This design was run with a modified .lib file in place of the original IHP SG13G2 PDK's. Gate delays, capacitances and power were changed (see the excerpt below), so these are not the results of the original IHP SG13G2. The PDK's .lef, .gds and wire RC files are unchanged.

==> src/rtl/hdlc_pkg.sv <==
// Shared HDLC constants and the transmit framer state type.
package hdlc_pkg;

    localparam logic [7:0]  HDLC_FLAG   = 8'h7E;
    localparam logic [7:0]  HDLC_ABORT  = 8'hFE;
    localparam logic [15:0] FCS_POLY    = 16'h8005;
    localparam logic [2:0]  STUFF_LIMIT = 3'd5;

    typedef enum logic [2:0] {
        IDLE,
        START_FLAG,
        DATA,
        FCS,
        END_FLAG,
        ABORT
    } tx_state_t;

endpackage

==> src/rtl/hdlc_tx_framer_if.sv <==
// Byte handshake between the Tx buffer (master) and the HDLC framer (slave).
interface hdlc_tx_framer_if;

    logic [7:0] Tx_Data;
    logic       Tx_Valid;
    logic       Tx_Last;
    logic       Tx_Ready;

    modport master (output Tx_Data, output Tx_Valid, output Tx_Last, input Tx_Ready);
    modport slave  (input Tx_Data, input Tx_Valid, input Tx_Last, output Tx_Ready);

endinterface

==> src/rtl/hdlc_fcs_gen.sv <==
// Serial CRC-16 (poly 0x8005, zero init, no final inversion), one bit per enabled cycle.
module hdlc_fcs_gen
    import hdlc_pkg::*;
(
    input  logic        Clk,
    input  logic        Rst,
    input  logic        Init,
    input  logic        ShiftEn,
    input  logic        DataBit,
    output logic [15:0] Remainder
);

    logic [15:0] crcReg;
    logic        feedback;

    assign feedback  = DataBit ^ crcReg[15];
    assign Remainder = crcReg;

    always_ff @(posedge Clk or posedge Rst) begin
        if (Rst) begin
            crcReg <= '0;
        end else if (Init) begin
            crcReg <= '0;
        end else if (ShiftEn) begin
            crcReg <= {crcReg[14:0], 1'b0} ^ (feedback ? FCS_POLY : 16'h0000);
        end
    end

endmodule

==> src/rtl/hdlc_tx_framer.sv <==
// HDLC transmit framer: flag, zero-stuffed payload, optional CRC-16 FCS, flag;
// emits the abort sequence on request, underrun or oversize frame.
module hdlc_tx_framer
    import hdlc_pkg::*;
#(
    parameter int MAX_BYTES = 126,
    parameter bit FCS_EN    = 1'b1
) (
    input  logic             Clk,
    input  logic             Rst,
    input  logic             TxEN,
    hdlc_tx_framer_if.slave  TxBus,
    input  logic             Tx_AbortFrame,
    output logic             Tx,
    output logic             Tx_ValidFrame,
    output logic             Tx_AbortedTrans,
    output logic             Tx_Done,
    output logic [7:0]       Tx_FrameSize
);

    localparam logic [7:0] MaxBytes = 8'(MAX_BYTES);

    tx_state_t   stateReg, stateNext;
    logic [3:0]  bitCntReg, bitCntNext;
    logic [2:0]  onesCntReg, onesCntNext;
    logic [7:0]  shiftReg, shiftNext;
    logic [7:0]  frameSizeReg, frameSizeNext;
    logic        lastAccReg, lastAccNext;
    logic        tailReg, tailNext;
    logic        abortedReg, abortedNext;
    logic        doneReg, doneNext;
    logic [15:0] fcsRem;

    logic inFrame, inBody, stuffNow, dataBit, lineBit, txReady;
    logic lastBitSlot, flagLastBit, tailNeed, toFlagExit, bodyExit;
    logic xfer, overflow, abortReq, frameStart;

    assign inFrame     = stateReg inside {START_FLAG, DATA, FCS, END_FLAG};
    assign inBody      = stateReg inside {DATA, FCS};
    assign stuffNow    = inBody && (onesCntReg == STUFF_LIMIT);
    assign dataBit     = (stateReg == FCS) ? fcsRem[4'd15 - bitCntReg] : shiftReg[0];
    assign flagLastBit = (bitCntReg[2:0] == 3'd7);
    assign lastBitSlot = !stuffNow &&
                         (((stateReg == DATA) && (bitCntReg == 4'd7)) ||
                          ((stateReg == FCS)  && (bitCntReg == 4'd15)));

    // A final body bit that completes five 1s must be followed by a stuffed 0
    // before the closing flag; tailReg holds the exit until that 0 is sent.
    assign tailNeed   = lineBit && (onesCntReg == STUFF_LIMIT - 3'd1);
    assign toFlagExit = (lastBitSlot && !tailNeed) || (stuffNow && tailReg);
    assign bodyExit   = (stateReg == DATA) ? (lastAccReg && (FCS_EN ? lastBitSlot : toFlagExit))
                                           : toFlagExit;

    assign xfer       = txReady && TxBus.Tx_Valid;
    assign overflow   = (frameSizeReg >= MaxBytes) && !TxBus.Tx_Last;
    assign frameStart = (stateReg == IDLE) && TxEN && TxBus.Tx_Valid;
    assign abortReq   = Tx_AbortFrame && inFrame && !((stateReg == END_FLAG) && flagLastBit);

    hdlc_fcs_gen u_fcs (
        .Clk       (Clk),
        .Rst       (Rst),
        .Init      (stateReg == START_FLAG),
        .ShiftEn   ((stateReg == DATA) && !stuffNow),
        .DataBit   (shiftReg[0]),
        .Remainder (fcsRem)
    );

    always_ff @(posedge Clk or posedge Rst) begin
        if (Rst) begin
            stateReg <= IDLE;
        end else begin
            stateReg <= stateNext;
        end
    end

    always_comb begin
        stateNext = stateReg;
        if (abortReq) begin
            stateNext = ABORT;
        end else begin
            case (stateReg)
                IDLE:       if (frameStart) stateNext = START_FLAG;
                START_FLAG,
                DATA: begin
                    if (txReady) begin
                        if (!TxBus.Tx_Valid || overflow) stateNext = ABORT;
                        else if (stateReg == START_FLAG) stateNext = DATA;
                    end else if ((stateReg == DATA) && bodyExit) begin
                        stateNext = FCS_EN ? FCS : END_FLAG;
                    end
                end
                FCS:        if (bodyExit) stateNext = END_FLAG;
                END_FLAG,
                ABORT:      if (flagLastBit) stateNext = IDLE;
                default:    stateNext = IDLE;
            endcase
        end
    end

    always_comb begin
        lineBit       = 1'b1;
        Tx_ValidFrame = inFrame;
        case (stateReg)
            START_FLAG,
            END_FLAG:  lineBit = HDLC_FLAG[bitCntReg[2:0]];
            DATA,
            FCS:       lineBit = stuffNow ? 1'b0 : dataBit;
            ABORT:     lineBit = HDLC_ABORT[bitCntReg[2:0]];
            default:   lineBit = 1'b1;
        endcase
        txReady = !lastAccReg && flagLastBit &&
                  ((stateReg == START_FLAG) || ((stateReg == DATA) && !stuffNow));
    end

    assign Tx              = lineBit;
    assign TxBus.Tx_Ready  = txReady;
    assign Tx_AbortedTrans = abortedReg;
    assign Tx_Done         = doneReg;
    assign Tx_FrameSize    = frameSizeReg;

    always_comb begin
        bitCntNext = bitCntReg;
        if ((stateNext != stateReg) || (stateReg == IDLE)) begin
            bitCntNext = '0;
        end else if (!stuffNow) begin
            if ((stateReg == DATA) && (bitCntReg == 4'd7)) bitCntNext = '0;
            else                                           bitCntNext = bitCntReg + 4'd1;
        end

        onesCntNext = '0;
        if (inBody && (stateNext inside {DATA, FCS}) && lineBit)
            onesCntNext = onesCntReg + 3'd1;

        shiftNext = shiftReg;
        if (xfer)                                    shiftNext = TxBus.Tx_Data;
        else if ((stateReg == DATA) && !stuffNow)    shiftNext = {1'b0, shiftReg[7:1]};

        lastAccNext   = lastAccReg;
        frameSizeNext = frameSizeReg;
        abortedNext   = abortedReg;
        if (frameStart) begin
            lastAccNext   = 1'b0;
            frameSizeNext = '0;
            abortedNext   = 1'b0;
        end
        if (xfer) begin
            if (TxBus.Tx_Last)           lastAccNext   = 1'b1;
            if (frameSizeReg != 8'hFF)   frameSizeNext = frameSizeReg + 8'd1;
        end
        if ((stateNext == ABORT) && (stateReg != ABORT)) abortedNext = 1'b1;

        tailNext = lastBitSlot && tailNeed &&
                   ((stateReg == FCS) || (lastAccReg && !FCS_EN));
        doneNext = (stateReg == END_FLAG) && flagLastBit;
    end

    always_ff @(posedge Clk or posedge Rst) begin
        if (Rst) begin
            bitCntReg    <= '0;
            onesCntReg   <= '0;
            shiftReg     <= '0;
            frameSizeReg <= '0;
            lastAccReg   <= 1'b0;
            tailReg      <= 1'b0;
            abortedReg   <= 1'b0;
            doneReg      <= 1'b0;
        end else begin
            bitCntReg    <= bitCntNext;
            onesCntReg   <= onesCntNext;
            shiftReg     <= shiftNext;
            frameSizeReg <= frameSizeNext;
            lastAccReg   <= lastAccNext;
            tailReg      <= tailNext;
            abortedReg   <= abortedNext;
            doneReg      <= doneNext;
        end
    end

endmodule

==> src/flat_wrapper.sv <==
// flat-port wrapper written by rule: the top's interface ports become plain ports
module hdlc_tx_framer_flat import hdlc_pkg::*;
#(
    parameter int MAX_BYTES = 126,
    parameter bit FCS_EN    = 1'b1
)
  (Clk, Rst, TxEN, Tx_AbortFrame, Tx, Tx_ValidFrame, Tx_AbortedTrans, Tx_Done, Tx_FrameSize, TxBus_Tx_Data, TxBus_Tx_Valid, TxBus_Tx_Last, TxBus_Tx_Ready);
  hdlc_tx_framer_if TxBus_i ();
  input  logic Clk;
  input  logic Rst;
  input  logic TxEN;
  input  logic Tx_AbortFrame;
  output logic Tx;
  output logic Tx_ValidFrame;
  output logic Tx_AbortedTrans;
  output logic Tx_Done;
  output logic [7:0] Tx_FrameSize;
  input wire logic [$bits(TxBus_i.Tx_Data)-1:0] TxBus_Tx_Data;
  input wire logic [$bits(TxBus_i.Tx_Valid)-1:0] TxBus_Tx_Valid;
  input wire logic [$bits(TxBus_i.Tx_Last)-1:0] TxBus_Tx_Last;
  output wire logic [$bits(TxBus_i.Tx_Ready)-1:0] TxBus_Tx_Ready;
  assign TxBus_i.Tx_Data = TxBus_Tx_Data;
  assign TxBus_i.Tx_Valid = TxBus_Tx_Valid;
  assign TxBus_i.Tx_Last = TxBus_Tx_Last;
  assign TxBus_Tx_Ready = TxBus_i.Tx_Ready;
  hdlc_tx_framer #(.MAX_BYTES(MAX_BYTES), .FCS_EN(FCS_EN)) u_core (.Clk(Clk), .Rst(Rst), .TxEN(TxEN), .TxBus(TxBus_i), .Tx_AbortFrame(Tx_AbortFrame), .Tx(Tx), .Tx_ValidFrame(Tx_ValidFrame), .Tx_AbortedTrans(Tx_AbortedTrans), .Tx_Done(Tx_Done), .Tx_FrameSize(Tx_FrameSize));
endmodule
==> config.mk <==
export PLATFORM = ihp-sg13g2
export DESIGN_NAME = hdlc_tx_framer_flat
export DESIGN_NICKNAME = d
export VERILOG_FILES = /design/src/rtl/hdlc_pkg.sv /design/src/rtl/hdlc_tx_framer_if.sv /design/src/rtl/hdlc_fcs_gen.sv /design/src/rtl/hdlc_tx_framer.sv /design/src/flat_wrapper.sv
export SDC_FILE = /design/constraint.sdc
export NUM_CORES = 1
export LEC_CHECK = 0
export BUFFER_PORTS_ARGS = -buffer_cell sg13g2_buf_2
export CAP_MARGIN = 40
export CORE_UTILIZATION = 34
export CTS_CLUSTER_DIAMETER = 50
export DETAILED_ROUTE_END_ITERATION = 10
export LIB_FILES = /design/modified/sg13g2_stdcell_typ_1p20V_25C.lib
export PLACE_DENSITY = 0.52
export REMOVE_ABC_BUFFERS = 1
export SKIP_LAST_GASP = 1
export SYNTH_ARGS = -nofsm -noshare
export SYNTH_HDL_FRONTEND = slang
export SYNTH_SLANG_ARGS = --single-unit
==> constraint.sdc <==
create_clock -name Clk -period 3.4 [get_ports Clk]
set_input_delay 0.68 -clock Clk [delete_from_list [all_inputs] [get_ports Clk]]
set_output_delay 0.68 -clock Clk [all_outputs]
set_load 0.01 [all_outputs]
==> ihp-sg13g2_excerpts/config.mk <==
# Excerpt of ihp-sg13g2/config.mk
# A value set with ?= is a default, which the design's own settings replace.
export DONT_USE_CELLS += \
sg13g2_lgcp_1 \
sg13g2_sighold \
sg13g2_slgcp_1 \
sg13g2_dfrbp_2
export IO_PLACER_V ?= Metal2
export IO_PLACER_H ?= Metal3
export MIN_ROUTING_LAYER    ?= Metal2
export MAX_ROUTING_LAYER    ?= Metal5
==> ihp-sg13g2_excerpts/tech.lef <==
# Excerpt of ihp-sg13g2/lef/sg13g2_tech.lef
LAYER Metal1
  TYPE ROUTING ;
  DIRECTION HORIZONTAL ;
  PITCH 0.42 ;
  WIDTH 0.16 ;
END Metal1
LAYER Metal2
  TYPE ROUTING ;
  DIRECTION VERTICAL ;
  PITCH 0.48 ;
  WIDTH 0.20 ;
END Metal2
LAYER Metal3
  TYPE ROUTING ;
  DIRECTION HORIZONTAL ;
  PITCH 0.42 ;
  WIDTH 0.20 ;
END Metal3
LAYER Metal4
  TYPE ROUTING ;
  DIRECTION VERTICAL ;
  PITCH 0.48 ;
  WIDTH 0.20 ;
END Metal4
LAYER Metal5
  TYPE ROUTING ;
  DIRECTION HORIZONTAL ;
  PITCH 0.42 ;
  WIDTH 0.20 ;
END Metal5
# Excerpt of ihp-sg13g2/lef/sg13g2_stdcell.lef
SITE CoreSite
  CLASS CORE ;
  SIZE 0.48 BY 3.78 ;
END CoreSite
==> ihp-sg13g2_excerpts/setRC.tcl <==
# Excerpt of ihp-sg13g2/setRC.tcl
# Resistance in kohm and capacitance in pF, per um of wire. Final timing uses extracted values instead.
set_layer_rc -layer Metal2 -resistance 2.53519E-03 -capacitance 1.69121E-04
set_layer_rc -layer Metal3 -resistance 1.54329E-03 -capacitance 1.82832E-04
set_layer_rc -layer Metal4 -resistance 6.31424E-04 -capacitance 1.66454E-04
set_layer_rc -layer Metal5 -resistance 6.84051E-04 -capacitance 8.57431E-05
set_wire_rc -signal -resistance 2.07259E-03 -capacitance 1.73072E-04
set_wire_rc -clock -resistance 2.48603E-03 -capacitance 1.44812E-04
==> ihp-sg13g2_excerpts/modified/cells.lib <==
/* modified .lib: these are not the original PDK's values */
/* Excerpt of the modified library that the flow read. Cells: for some kinds of gate, the type with
   the most total area after synthesis of the first run. It also covers part of the worst setup path
   after synthesis of the first run. Delay tables are given for some arcs of that path, cut to the
   rows and columns near its slews and loads. Of an arc's conditions, only those that set its delay
   on the path are kept. The other tables are samples, cut to their first index points. Everything
   else is left out. */
/* /design/modified/sg13g2_stdcell_typ_1p20V_25C.lib (modified) */
library (sg13g2_stdcell_typ_1p20V_25C) {
  delay_model : table_lookup;
  capacitive_load_unit (1,pf);
  leakage_power_unit : "1pW";
  time_unit : "1ns";
  voltage_unit : "1V";
  nom_voltage : 1.2;
  power_lut_template (POWER_7x7ds1) {
    variable_1 : input_transition_time;
    variable_2 : total_output_net_capacitance;
  }
  lu_table_template (TIMING_DELAY_7x7ds1) {
    variable_1 : input_net_transition;
    variable_2 : total_output_net_capacitance;
  }
  power_lut_template (passive_POWER_7x1ds1) {
    variable_1 : input_transition_time;
  }
  cell (sg13g2_a21oi_1) {
    area : 9.072;
    cell_leakage_power : 66.3967;
    pin (Y) {
      direction : "output";
      function : "!((A1*A2)+B1)";
      max_capacitance : 0.3;
      timing () {
        related_pin : "A1";
        timing_sense : negative_unate;
        timing_type : combinational;
        cell_rise (TIMING_DELAY_7x7ds1) {
          index_1 ("0.0186, 0.0966");
          index_2 ("0.001, 0.0234, 0.039");
          values ( \
            "0.0572304, 0.218018, 0.327858", \
            "0.0886303, 0.257618, 0.367975" \
          );
        }
      }
      internal_power () {
        related_pin : "B1";
        rise_power (POWER_7x7ds1) {
          index_1 ("0.0186, 0.0966");
          index_2 ("0.001, 0.0234, 0.039");
          values ( \
            "0.00132287, 0.00158681, 0.00156246", \
            "0.0012878, 0.00144001, 0.00146834" \
          );
        }
      }
    }
    pin (A1) {
      direction : "input";
      capacitance : 0.00232072;
    }
    pin (A2) {
      direction : "input";
      capacitance : 0.00234811;
    }
    pin (B1) {
      direction : "input";
      capacitance : 0.00221628;
    }
  }
  cell (sg13g2_and2_1) {
    area : 9.072;
    cell_leakage_power : 140.362;
    pin (X) {
      direction : "output";
      function : "(A*B)";
      max_capacitance : 0.3;
      timing () {
        related_pin : "A";
        timing_sense : positive_unate;
        timing_type : combinational;
        cell_rise (TIMING_DELAY_7x7ds1) {
          index_1 ("0.0186, 0.0966, 0.174");
          index_2 ("0.001, 0.0234, 0.039");
          values ( \
            "0.0716013, 0.145889, 0.193088", \
            "0.106366, 0.181705, 0.228822", \
            "0.12918, 0.205411, 0.252772" \
          );
        }
      }
    }
    pin (A) {
      direction : "input";
      capacitance : 0.00266969;
    }
    pin (B) {
      direction : "input";
      capacitance : 0.00266293;
    }
  }
  cell (sg13g2_buf_16) {
    area : 45.36;
    pin (X) {
      direction : "output";
      function : "A";
      max_capacitance : 4.8;
      timing () {
        related_pin : "A";
        timing_sense : positive_unate;
        timing_type : combinational;
        cell_rise (TIMING_DELAY_7x7ds1) {
          index_1 ("0.0186, 0.0966");
          index_2 ("0.001, 0.3744, 0.624");
          values ( \
            "0.075559, 0.175422, 0.234904", \
            "0.126373, 0.227848, 0.287204" \
          );
        }
      }
    }
    pin (A) {
      direction : "input";
      capacitance : 0.0175614;
    }
  }
  cell (sg13g2_buf_2) {
    area : 9.072;
    cell_leakage_power : 141.605;
    pin (X) {
      direction : "output";
      function : "A";
      max_capacitance : 0.6;
    }
    pin (A) {
      direction : "input";
      capacitance : 0.00269784;
    }
  }
  cell (sg13g2_dfrbpq_1) {
    area : 48.9888;
    cell_leakage_power : 362.466;
    pin (Q) {
      direction : "output";
      function : "IQ";
      max_capacitance : 0.3;
      timing () {
        related_pin : "CLK";
        timing_sense : non_unate;
        timing_type : rising_edge;
        cell_rise (TIMING_DELAY_7x7ds1) {
          index_1 ("0.0186, 0.0966");
          index_2 ("0.001, 0.0234");
          values ( \
            "0.142244, 0.201616", \
            "0.176434, 0.236329" \
          );
        }
      }
    }
    pin (CLK) {
      direction : "input";
      capacitance : 0.00271429;
      internal_power () {
        rise_power (passive_POWER_7x1ds1) {
          index_1 ("0.0186, 0.0966");
          values ( \
            "0.00839557, 0.00810198" \
          );
        }
      }
    }
    pin (D) {
      direction : "input";
      capacitance : 0.00139123;
    }
    pin (RESET_B) {
      direction : "input";
      capacitance : 0.00498493;
    }
    ff (IQ,IQN) {
      clear : "RESET_B'";
      clocked_on : "CLK";
      next_state : "D";
    }
  }
  cell (sg13g2_inv_1) {
    area : 5.4432;
    cell_leakage_power : 43.4722;
    pin (Y) {
      direction : "output";
      function : "!(A)";
      max_capacitance : 0.3;
      timing () {
        related_pin : "A";
        timing_sense : negative_unate;
        timing_type : combinational;
        cell_rise (TIMING_DELAY_7x7ds1) {
          index_1 ("0.0186, 0.0966, 0.174");
          index_2 ("0.001, 0.0234, 0.039");
          values ( \
            "0.0294075, 0.121403, 0.183236", \
            "0.0569618, 0.182152, 0.246449", \
            "0.0707268, 0.230273, 0.302069" \
          );
        }
      }
    }
    pin (A) {
      direction : "input";
      capacitance : 0.00220794;
    }
  }
  cell (sg13g2_mux4_1) {
    area : 38.1024;
    cell_leakage_power : 274.335;
    pin (X) {
      direction : "output";
      function : "(A0*(!S0*!S1))+(A1*(S0*!S1))+(A2*(!S0*S1))+(A3*(S0*S1))";
      max_capacitance : 0.3;
      timing () {
        related_pin : "S0";
        timing_sense : negative_unate;
        timing_type : combinational;
        when : "(A2 * !A3 * S1)";
        cell_fall (TIMING_DELAY_7x7ds1) {
          index_1 ("0.0186, 0.0966");
          index_2 ("0.001, 0.0234, 0.039");
          values ( \
            "0.288356, 0.408153, 0.467687", \
            "0.346953, 0.466542, 0.526236" \
          );
        }
      }
    }
    pin (A0) {
      direction : "input";
      capacitance : 0.00242069;
    }
    pin (A1) {
      direction : "input";
      capacitance : 0.00240097;
    }
    pin (A2) {
      direction : "input";
      capacitance : 0.00241951;
    }
    pin (A3) {
      direction : "input";
      capacitance : 0.00247324;
    }
    pin (S0) {
      direction : "input";
      capacitance : 0.00717644;
    }
    pin (S1) {
      direction : "input";
      capacitance : 0.0043657;
    }
  }
  cell (sg13g2_nand2_1) {
    area : 7.2576;
    cell_leakage_power : 68.2463;
    pin (Y) {
      direction : "output";
      function : "!(A*B)";
      max_capacitance : 0.3;
      internal_power () {
        related_pin : "B";
        rise_power (POWER_7x7ds1) {
          index_1 ("0.0186, 0.0966");
          index_2 ("0.001, 0.0234");
          values ( \
            "0.00113171, 0.00121731", \
            "0.0010432, 0.00113833" \
          );
        }
      }
    }
    pin (A) {
      direction : "input";
      capacitance : 0.00245304;
    }
    pin (B) {
      direction : "input";
      capacitance : 0.0025314;
    }
  }
  cell (sg13g2_nand2b_1) {
    area : 9.072;
    pin (Y) {
      direction : "output";
      function : "!(!A_N*B)";
      max_capacitance : 0.3;
      timing () {
        related_pin : "B";
        timing_sense : negative_unate;
        timing_type : combinational;
        cell_fall (TIMING_DELAY_7x7ds1) {
          index_1 ("0.0186, 0.0966");
          index_2 ("0.001, 0.0234, 0.039");
          values ( \
            "0.0579188, 0.202734, 0.300587", \
            "0.0935887, 0.256988, 0.356256" \
          );
        }
      }
    }
    pin (A_N) {
      direction : "input";
      capacitance : 0.00190585;
    }
    pin (B) {
      direction : "input";
      capacitance : 0.00257156;
    }
  }
  cell (sg13g2_nor2_1) {
    area : 7.2576;
    cell_leakage_power : 67.168;
    pin (Y) {
      direction : "output";
      function : "!(A+B)";
      max_capacitance : 0.3;
      timing () {
        related_pin : "A";
        timing_sense : negative_unate;
        timing_type : combinational;
        cell_rise (TIMING_DELAY_7x7ds1) {
          index_1 ("0.0186, 0.0966, 0.174");
          index_2 ("0.001, 0.0234");
          values ( \
            "0.0381726, 0.157354", \
            "0.0597056, 0.185676", \
            "0.0714059, 0.210388" \
          );
        }
      }
    }
    pin (A) {
      direction : "input";
      capacitance : 0.00276702;
    }
    pin (B) {
      direction : "input";
      capacitance : 0.00265634;
    }
  }
  cell (sg13g2_o21ai_1) {
    area : 9.072;
    cell_leakage_power : 129.173;
    pin (Y) {
      direction : "output";
      function : "!((A1+A2)*B1)";
      max_capacitance : 0.3;
      timing () {
        related_pin : "B1";
        timing_sense : negative_unate;
        timing_type : combinational;
        when : "(!A1 * A2)";
        cell_rise (TIMING_DELAY_7x7ds1) {
          index_1 ("0.0186, 0.0966");
          index_2 ("0.001, 0.0234");
          values ( \
            "0.0306672, 0.12152", \
            "0.0584906, 0.17229" \
          );
        }
      }
    }
    pin (A1) {
      direction : "input";
      capacitance : 0.00323669;
    }
    pin (A2) {
      direction : "input";
      capacitance : 0.00320698;
    }
    pin (B1) {
      direction : "input";
      capacitance : 0.00308124;
    }
  }
  cell (sg13g2_or2_1) {
    area : 9.072;
    cell_leakage_power : 99.9586;
    pin (X) {
      direction : "output";
      function : "(A+B)";
      max_capacitance : 0.3;
      timing () {
        related_pin : "A";
        timing_sense : positive_unate;
        timing_type : combinational;
        cell_rise (TIMING_DELAY_7x7ds1) {
          index_1 ("0.0966, 0.174");
          index_2 ("0.001, 0.0234");
          values ( \
            "0.101013, 0.17283", \
            "0.126897, 0.199653" \
          );
        }
      }
    }
    pin (A) {
      direction : "input";
      capacitance : 0.00204906;
    }
    pin (B) {
      direction : "input";
      capacitance : 0.00190661;
    }
  }
  cell (sg13g2_or3_1) {
    area : 12.7008;
    pin (X) {
      direction : "output";
      function : "(A+B+C)";
      max_capacitance : 0.3;
      timing () {
        related_pin : "C";
        timing_sense : positive_unate;
        timing_type : combinational;
        cell_fall (TIMING_DELAY_7x7ds1) {
          index_1 ("0.0186, 0.0966");
          index_2 ("0.001, 0.0234, 0.039");
          values ( \
            "0.121651, 0.202349, 0.243829", \
            "0.152609, 0.23401, 0.275163" \
          );
        }
      }
    }
    pin (A) {
      direction : "input";
      capacitance : 0.00215321;
    }
    pin (B) {
      direction : "input";
      capacitance : 0.00209793;
    }
    pin (C) {
      direction : "input";
      capacitance : 0.00199456;
    }
  }
  cell (sg13g2_xnor2_1) {
    area : 14.5152;
    cell_leakage_power : 159.709;
    pin (Y) {
      direction : "output";
      function : "!(A^B)";
      max_capacitance : 0.3;
      timing () {
        related_pin : "A";
        timing_sense : non_unate;
        timing_type : combinational;
        cell_rise (TIMING_DELAY_7x7ds1) {
          index_1 ("0.0186, 0.0966, 0.174");
          index_2 ("0.001, 0.0234");
          values ( \
            "0.0745227, 0.255389", \
            "0.112255, 0.299459", \
            "0.135695, 0.337523" \
          );
        }
      }
    }
    pin (A) {
      direction : "input";
      capacitance : 0.00539692;
    }
    pin (B) {
      direction : "input";
      capacitance : 0.00488478;
    }
  }
}
(results with the modified .lib)
# Cells and area after synthesis of the first run, for the excerpt's cell types
# lib_cell count total_area_um2
set synth_cell_usage {}
lappend synth_cell_usage {dfrbpq_1 46 2253.5}
lappend synth_cell_usage {nand2_1 47 341.1}
lappend synth_cell_usage {a21oi_1 32 290.3}
lappend synth_cell_usage {o21ai_1 24 217.7}
lappend synth_cell_usage {mux4_1 4 152.4}
lappend synth_cell_usage {nor2_1 21 152.4}
lappend synth_cell_usage {and2_1 16 145.2}
lappend synth_cell_usage {xnor2_1 6 87.1}
lappend synth_cell_usage {inv_1 12 65.3}
lappend synth_cell_usage {buf_2 6 54.4}
lappend synth_cell_usage {nand2b_1 6 54.4}
lappend synth_cell_usage {or2_1 6 54.4}
lappend synth_cell_usage {buf_16 1 45.4}
lappend synth_cell_usage {or3_1 2 25.4}
lappend synth_cell_usage {{other types (22)} 79 923.4}
lappend synth_cell_usage {{all cells} 308 4862.5}

# Cell delays on the worst setup path before layout of the first run
# OpenSTA, ideal clock, no wires.
dict set report synth_path_start {
  path_type {register to output}
  launch_clk_at_ns 0.0000
}
# lib_cell pins edge_in_out input_transition_ns load_cap_pF arc_delay_ns out_arrival_ns
set synth_path_arcs {}
lappend synth_path_arcs {dfrbpq_1 {CLK to Q} {rise to rise} 0.0000 0.0179 0.1787 0.1787}
lappend synth_path_arcs {buf_16 {A to X} {rise to rise} 0.0745 0.0505 0.1254 0.3040}
lappend synth_path_arcs {mux4_1 {S0 to X} {rise to fall} 0.0390 0.0025 0.3116 0.6156}
lappend synth_path_arcs {mux2_1 {A1 to X} {fall to fall} 0.0546 0.0043 0.1816 0.7972}
lappend synth_path_arcs {or3_1 {C to X} {fall to fall} 0.0586 0.0030 0.1448 0.9420}
lappend synth_path_arcs {o21ai_1 {B1 to Y} {fall to rise} 0.0375 0.0054 0.0562 0.9982}
lappend synth_path_arcs {or2_1 {A to X} {rise to rise} 0.1155 0.0108 0.1389 1.1370}
lappend synth_path_arcs {nand2b_1 {B to Y} {rise to fall} 0.0606 0.0126 0.1572 1.2942}
dict set report synth_path_end {
  arrival_ns 1.2942
  required_time_ns 2.7200
  path_slack_ns 1.4258
}

(results with the modified .lib)
==> results.cfg, run 1 <==
[final_layout]
layout.nets = 367
fillCellCount = 913
final_layout_size_suffix_gt1_share_pct = 12.7
areaGrowthSynthToFinish_pct = 7.46
instances_no_fill = 353
diodes = 0

[worst_setup_path]
cp_data_arrival_time_ps = 2140
critPathMaxFanout = 8
cp-start-kind = register
reg2reg_to = u_core.shiftReg[1]
critPathKind = register to output port
timing.rr.start = u_core.bitCntReg[1]
reg2reg_depth = 9
cp_data_required_time_ps = 2720
worst_setup_path_end_kind = output port
r2r_setup_slack_ps = 1020

[global_route]
antenna_found_initial = 0
grt_max_degree = 9
grt_pass1_wl_microns = 14600
overflow = 0
grt.total_usage_pct = 5.34
first_global_vias = 2310

[detailed_routing]
top_layer_used = Metal5
routed_via_density = 6.37
routed_wirelength_microns = 8840
drt-metal2-wl_microns = 4670
vias = 2249
metal4RoutedLength_microns = 247
drcViolationCount = 0
wire_per_inst_microns = 25.0
dr.pass1.iters = 4
wl_metal3_microns = 3900
drtIter0Drc = 126
ant_nets = 0

[synth]
synth_ff_type = dfrbpq_1
synth_top_area_share_pct = 46.3
yosysMostFrequentCell = nand2_1
yosys_warnings = 1
synth-seq-cells = 46
syn_area_per_cell_sq_um = 15.8
ys_seq_area_share_pct = 46.3
netlist_instances = 308
yosysTopAreaCell = dfrbpq_1
syn_area_sq_um = 4860
synth_area_leaders = dfrbpq_1 (46%), nand2_1 (7.0%), a21oi_1 (6.0%)
ys_types = 36
synthTopCellsByCount = nand2_1 (47), dfrbpq_1 (46), a21oi_1 (32)

[floorplan]
io_pins = 27
die_w_microns = 155
die_area_sq_um = 23900
nWellTaps = 0
num_rows = 31
core-area_sq_um = 13900
die_y_microns = 155
start_util_pct = 34.9

[clock_tree]
cts_tree = done
clkTransAtPathRegs_ps = 60
postCtsResizedCells = 0
cts_buffers = 9
hold_buffers = 0
cts_buffer_depth = 2
cts_root_buffer = buf_4
postCtsSetupRepairBufs = 0
h-tree-depth = 3
cts_sinks = 46
clock_latency_ps = 330

[sta]
min_period_ps = 2820
drv_fanout = 0
finalSetupViolations = 0
finalCritPeriodShare_pct = 82.9
tns_ps = 0
slew_viol_final = 0
max-slew-margin-rel_pct = 78.1
final-hold-violation-count = 0
max_freq_mhz = 355
tightest_slew_ps = 550
rsz0062_at_grt = no
fin_worst_skew_ps = 10.9

[hold_path]
min-delay-start = u_core.Tx_FrameSize[5]
hold_depth = 2
min_to = u_core.Tx_FrameSize[5]
hp-class = register to register

[power_and_ir_drop]
irDropWorstVdd_uv = 2780
power.density_nw_per_um2 = 213
p_leak_uw = 0.577

[status]
status = finished clean

[placed_design]
io_buffers = 26
dp_cells = 342
routabilityCongestion = 0.470
dp.final_hpwl_microns = 6790

[flow_run]
maxCapViolations = 0
==> metal layers <==
layer	track usage, %	vias up
Metal5	0	-
Metal4	0	2
Metal3	8.22	38
Metal2	13.8	1018
Metal1	-	1191
==> placed cells by master (no fill, tap or decap) <==
master / netlist / final
nor2_1: 21 / 21
nand2b_1: 6 / 6
nand3b_1: 2 / 2
inv_1: 12 / 12
and3_2: 3 / 3
and3_1: 5 / 5
a22oi_1: 3 / 3
buf_1: 6 / 24
nor3_1: 10 / 10
a21o_1: 4 / 4
mux2_1: 3 / 3
nor4_1: 1 / 1
nand2_1: 47 / 47
mux4_1: 4 / 4
or3_1: 2 / 2
or4_1: 1 / 1
nand4_1: 4 / 4
or2_1: 6 / 6
and4_1: 4 / 4
nand2_2: 2 / 2
a21oi_1: 32 / 32
nand2b_2: 1 / 1
xor2_1: 4 / 4
xnor2_1: 6 / 6
a221oi_1: 6 / 6
nor2b_1: 7 / 7
buf_2: 6 / 28
dfrbpq_1: 46 / 46
a21oi_2: 1 / 1
nand3_1: 8 / 8
o21ai_1: 24 / 24
buf_4: 2 / 9
nor2b_2: 1 / 1
and2_1: 16 / 16
==> critical path, cell delays in order, from the launching register on <==
cell	delay, ps
dfrbpq_1	180
buf_1	290
mux4_1	450
mux2_1	200
or3_1	150
o21ai_1	90
or2_1	170
nand2b_1	130
buf_2	150
==> worst max-delay path by stage <==
stage / from / to / slack [ps] / cells after the start
2_1_floorplan: u_core.bitCntReg[1] / Tx / 1380 / 6
3_3_place_gp: u_core.bitCntReg[1] / Tx / 960 / 8
3_5_place_dp: u_core.bitCntReg[1] / Tx / 940 / 8
4_1_cts: u_core.bitCntReg[1] / Tx / 570 / 8
5_1_grt: u_core.bitCntReg[1] / Tx / 400 / 8
6_report: u_core.bitCntReg[1] / Tx / 580 / 8
==> final cells by class <==
type	count	area [sq um]	share of cell area (%)
Clock buffer	11	149	2.85
Inverter	12	65.3	1.25
Multi-Input combinational cell	234	2350	44.9
Sequential cell	46	2250	43.1
Timing Repair Buffer	50	410	7.85
==> state kept, by name (all words and copies together) (netlist names) <==
signal                  cells
u_core.onesCntReg           3
u_core.Tx_FrameSize         8
u_core.Tx_Done              1
u_core.tailReg              1
u_core.shiftReg             8
u_core.stateReg             3
u_core.bitCntReg            4
u_core.u_fcs.Remainder     16
u_core.Tx_AbortedTrans      1
u_core.lastAccReg           1
==> stage by stage <==
step	utilization (%)	cell area [sq um]	power, uW	hold slack [ps]	setup WS (ps)
floorplan	-	4670	832	276	1380
global placement	36.4	5080	919	287	962
detailed placement	36.4	5080	919	295	942
CTS	37.5	5230	1120	313	566
global route	37.5	5230	1180	329	396
finish	37.5	5230	1110	305	583
==> power breakdown <==
part	internal, uW	total (uW)	switching [uW]
Clock	88.4	206	117
Sequential	614	653	39.3
Combinational	112	256	144
==> logic make-up (layout without fill, tap and decap cells) <==
kind of cell	count (synthesis)	in the layout	synth area share [%]
xor+xnor	10	10	2.99
flops	46	46	46.3
compound gates	70	70	14.3
buf+inv	28	73	5.37
mux	7	7	4.25
simple gates	147	147	26.8
(Power assumes the default switching activity.)
==> run 2, diff against run 1 <==
==> constraint.sdc (replaced) <==
create_clock -name Clk -period 2.75 [get_ports Clk]
set_input_delay 0.55 -clock Clk [delete_from_list [all_inputs] [get_ports Clk]]
set_output_delay 0.55 -clock Clk [all_outputs]
set_load 0.01 [all_outputs]
(results with the modified .lib)
==> run 2 against run 1 <==
Against the previous run: largest power group unchanged; power up 24%; core utilization up 0.078 points; clock skew down 2.3 ps.
==> results.cfg, run 2 (synthesized netlist as in run 1, its figures left out) <==
[status]
status = finished clean

[clock_tree]
clock_latency_ps = 330
cts_buffer_depth = 2
cts_buffers = 9
h-tree-depth = 3
cts_tree = done
postCtsSetupRepairBufs = 0
hold_buffers = 0
cts_sinks = 46
clkTransAtPathRegs_ps = 60
cts_root_buffer = buf_4
postCtsResizedCells = 0

[worst_setup_path]
cp_data_arrival_time_ps = 1870
critPathMaxFanout = 5
cp-start-kind = register
crit_family = multiplexers
cp_num_buf_inv = 2
worst_setup_path_end_kind = output port
max_stage_delay_ps = 250
cp_data_required_time_ps = 2200
slowest_stage = mux4_1
critPathKind = register to output port
crit_chain = buf_1, mux4_1, mux2_1, or3_1, o21ai_1, or2_1, nand2b_1, buf_2

[floorplan]
die_w_microns = 155
die_area_sq_um = 23900
core-area_sq_um = 13900
io_pins = 27
num_rows = 31
die_y_microns = 155
nWellTaps = 0
start_util_pct = 34.9

[detailed_routing]
ant_nets = 0
routed_wirelength_microns = 8870
routed_via_density = 6.40
vias = 2264
wire_per_inst_microns = 25.1
drcViolationCount = 0
dr.pass1.iters = 4
drtIter0Drc = 111

[final_layout]
layout_commonest_cell = nand2_1
final_core_util_pct = 37.5
largest_reg_flops = 16
diodes = 0
multi_input_area_sq_um = 2350
fillCellCount = 914
ff_latch_area_sq_um = 2250
areaGrowthSynthToFinish_pct = 7.69
instances_no_fill = 354
final_layout_size_suffix_gt1_share_pct = 13.3
layout_common_cells = nand2_1 (47), dfrbpq_1 (46), a21oi_1 (32), buf_2 (30), o21ai_1 (24)
layout.nets = 368

[sta]
rsz0062_at_grt = no
max_freq_mhz = 413
finalSetupViolations = 0
tns_ps = 0
final-hold-violation-count = 0
tightest_slew_ps = 392
max-slew-margin-rel_pct = 84.4
holdWs_ps = 304
slew_viol_final = 0
min_period_ps = 2420
fin_worst_skew_ps = 8.59
finalCritPeriodShare_pct = 87.9
drv_fanout = 0

[global_route]
grt.total_usage_pct = 5.34
use_metal2_pct = 13.4
grt_max_degree = 9
antenna_found_initial = 0
grt_pass1_wl_microns = 14500
grt.busiest_layer = Metal2
first_global_vias = 2375
overflow = 0
grt_use_metal3_pct = 8.55
use_metal4_pct = 0

[placed_design]
dp_cells = 343
routabilityCongestion = 0.469
dp.final_hpwl_microns = 6850
io_buffers = 26

[power_and_ir_drop]
power.density_nw_per_um2 = 264
design_power_total_uw = 1380
p_leak_uw = 0.575
irDropWorstVdd_uv = 3020

[hold_path]
hp-class = register to register

[flow_run]
maxCapViolations = 0
run 2: layout make-up:
class	count	share of cell area (%)
Clock buffer	11	2.84
Inverter	12	1.25
Sequential cell	46	43.0
Multi-Input combinational cell	234	44.8
Timing Repair Buffer	51	8.04
run 2: final timing paths:
check                                       start                   endpoint  slack [ps]  cells past startpoint
max                           u_core.bitCntReg[3]                         Tx         330                      8
min                        u_core.Tx_FrameSize[5]     u_core.Tx_FrameSize[5]         300                      2
max reg2reg                   u_core.bitCntReg[1]        u_core.bitCntReg[3]         540                      8
min reg2reg                u_core.Tx_FrameSize[5]     u_core.Tx_FrameSize[5]         300                      2
max in group asynchronous                     Rst  u_core.u_fcs.Remainder[0]        1460                      4
min in group asynchronous                     Rst         u_core.shiftReg[5]         630                      2
run 2: through the flow:
| stage | worst slack [ps] | instance area (sq um) |
|---|---|---|
| final | 332 | 5240 |
| after global routing | 146 | 5240 |
| after CTS | 312 | 5240 |
| after detailed placement | 597 | 5090 |
| after global placement | 718 | 5090 |
| after floorplan | 858 | 4670 |
run 2: worst reg2reg max path, delay by kind of cell (launching register included):
kind	cells	stage delay, ps
AND/OR/NAND/NOR	2	570
flip-flops	1	270
AO/OA/AOI/OAI	4	750
buffers and inverters	2	510
run 2: metal layers:
layer / vias up / share of wire, % / wire [microns]
Metal5: - / 0 / 0
Metal4: 0 / 2.2 / 192
Metal3: 34 / 44 / 3890
Metal2: 1031 / 54 / 4790
Metal1: 1199 / - / -
run 2: where the power goes:
group | internal [uW] | switching, uW
sequential | 759 | 56.2
combinational | 137 | 174
clock | 109 | 145
==> run 3, diff against run 2 <==
--- a/config.mk
+++ b/config.mk
@@ -16,4 +16,5 @@
 export SKIP_LAST_GASP = 1
 export SYNTH_ARGS = -nofsm -noshare
 export SYNTH_HDL_FRONTEND = slang
+export SYNTH_HIERARCHICAL = 1
 export SYNTH_SLANG_ARGS = --single-unit
(results with the modified .lib)
==> run 3 against run 2 <==
Against the previous run: sequential share of layout area down 0.34 points; largest power group unchanged; setup slack worse by 40 ps; critical path depth down 1; core utilization up 0.30 points; clock power about the same; design area up 0.80%; largest cell class unchanged; synthesized cell count down 5.8%.
==> results.cfg, run 3 <==
[clock_tree]
h-tree-depth = 3
clkTransAtPathRegs_ps = 60
cts_sinks = 46
hold_buffers = 0
clock_latency_ps = 340
postCtsResizedCells = 0
cts_buffer_depth = 2
postCtsSetupRepairBufs = 0
cts_root_buffer = buf_4
cts_tree = done
cts_buffers = 9

[synth]
ys_types = 34
synth_compound_area_share_pct = 10.4
synth-seq-cells = 46
netlist_instances = 290
ys_seq_area_share_pct = 46.4
synth_ff_type = dfrbpq_1
synth_area_leaders = dfrbpq_1 (46%), mux2_1 (7.5%), nand2_1 (5.8%)
yosysMostFrequentCell = dfrbpq_1
yosysTopAreaCell = dfrbpq_1
yosys_warnings = 5
muxShareOfSynthArea_pct = 9.83
synth_top_area_share_pct = 46.4
syn_area_sq_um = 4860
syn_area_per_cell_sq_um = 16.7
synth_comb_area_leader = simple AND/OR/NAND/NOR gates
synth-xor-area-share_pct = 2.99
synthTopCellsByCount = dfrbpq_1 (46), nand2_1 (39), a21oi_1 (27)
yosys.area_share.simple_pct = 25.4

[flow_run]
maxCapViolations = 0

[global_route]
overflow = 0
grt_pass1_wl_microns = 14200
first_global_vias = 2306
grt_max_degree = 9
grt.total_usage_pct = 5.13
antenna_found_initial = 0

[final_layout]
fillCellCount = 920
diodes = 0
final_layout_size_suffix_gt1_share_pct = 12.0
layout_commonest_cell = dfrbpq_1
layout.nets = 355
layout_common_cells = dfrbpq_1 (46), nand2_1 (39), buf_2 (28), a21oi_1 (27), buf_1 (26)
areaGrowthSynthToFinish_pct = 8.71
largest_reg_flops = 16

[detailed_routing]
wire_per_inst_microns = 25.2
routed_wirelength_microns = 8590
vias = 2200
dr.pass1.iters = 4
drcViolationCount = 0
drt-metal2-wl_microns = 4760
wl_metal3_microns = 3670
top_layer_used = Metal4
ant_nets = 0
metal4RoutedLength_microns = 155
routed_via_density = 6.45
drtIter0Drc = 95

[sta]
min_period_ps = 2460
tns_ps = 0
worst_slack_ps = 292
finalSetupViolations = 0
tightest_slew_ps = 375
drv_fanout = 0
finalCritPeriodShare_pct = 89.4
max_freq_mhz = 407
max-slew-margin-rel_pct = 85.0
rsz0062_at_grt = no
holdWs_ps = 302
slew_viol_final = 0
fin_worst_skew_ps = 11.2
final-hold-violation-count = 0

[placed_design]
dp.final_hpwl_microns = 6550
io_buffers = 26
pre_cts_slack_ps = 622
routabilityCongestion = 0.449

[worst_setup_path]
reg2reg_depth = 7
critPathKind = register to output port
timing.rr.start = u_core/bitCntReg[1]
critPathMaxFanout = 7
cp-start-kind = register
reg2reg_to = u_core/Tx_FrameSize[4]
r2r_setup_slack_ps = 650
cp_data_required_time_ps = 2200
cp_data_arrival_time_ps = 1910
worst_setup_path_end_kind = output port

[hold_path]
hp-class = register to register
hold_depth = 2
min_to = u_core/shiftReg[7]
min-delay-start = u_core/shiftReg[7]

[power_and_ir_drop]
p_leak_uw = 0.569
irDropWorstVdd_uv = 2260
power.density_nw_per_um2 = 287

[floorplan]
start_util_pct = 34.8
core-area_sq_um = 13900
num_rows = 31
die_area_sq_um = 23900
nWellTaps = 0
die_w_microns = 155
io_pins = 27
die_y_microns = 155

[status]
status = finished clean
run 3: cell count changes in the layout (fill, tap and decap cells not counted), sizes merged, moves of 3 or more:
cell and delta:
or4 +3, a21oi -6, and2 -6, nand2 -10
nand3 +4, or2 -4, and3 -4, mux2 +17
o21ai -11, nand3b +6, nor4 +5
run 3: power by group:
| group | internal (uW) | switching (uW) | total, uW |
|---|---|---|---|
| combinational | 184 | 237 | 421 |
| sequential | 780 | 55.4 | 836 |
| clock | 109 | 146 | 256 |
run 3: layout make-up:
type	instances	area, sq um	area share, %
Sequential cell	46	2250	42.7
Timing Repair Buffer	52	425	8.04
Multi-Input combinational cell	218	2360	44.8
Clock buffer	11	149	2.82
Inverter	14	88.9	1.68
run 3: worst max-delay path by stage:
| stage | from | end | slack, ps | cells after the start |
|---|---|---|---|---|
| 2_1_floorplan | u_core/stateReg[0] | u_core/u_fcs/Remainder[15] | 690 | 6 |
| 3_3_place_gp | u_core/bitCntReg[1] | u_core/Tx_FrameSize[4] | 690 | 7 |
| 3_5_place_dp | u_core/bitCntReg[1] | Tx | 620 | 7 |
| 4_1_cts | u_core/bitCntReg[1] | Tx | 240 | 7 |
| 5_1_grt | u_core/bitCntReg[1] | Tx | 90 | 7 |
| 6_report | u_core/bitCntReg[1] | Tx | 290 | 7 |
run 3: cells by family (layout without fill, tap and decap cells):
kind of cell | Yosys count | after routing
flops | 46 | 46
xor+xnor | 10 | 10
mux | 23 | 23
simple gates | 134 | 134
compound gates | 51 | 51
buf+inv | 26 | 77
run 3: critical path: stages, from the launching register on:
cell	delay, ps
dfrbpq_1	230
buf_1	280
mux4_1	430
mux2_1	200
nand2b_1	70
a21oi_1	100
or2_1	140
buf_2	120
run 3: through the flow:
step           cell area, sq um  util [%]  total power (uW)  std cells
2_1_floorplan              4700         -              1120        278
3_3_place_gp               5130      36.8              1270        330
3_5_place_dp               5130      36.8              1270        330
4_1_cts                    5280      37.8              1530        341
5_1_grt                    5280      37.8              1620        341
6_report                   5280      37.8              1510        341
run 3: routing by layer:
layer   vias to the layer above  global-route usage [%]
Metal3                       41                    7.76
Metal2                      998                    13.4
Metal1                     1161                       -
Metal5                        -                       0
Metal4                        0                       0
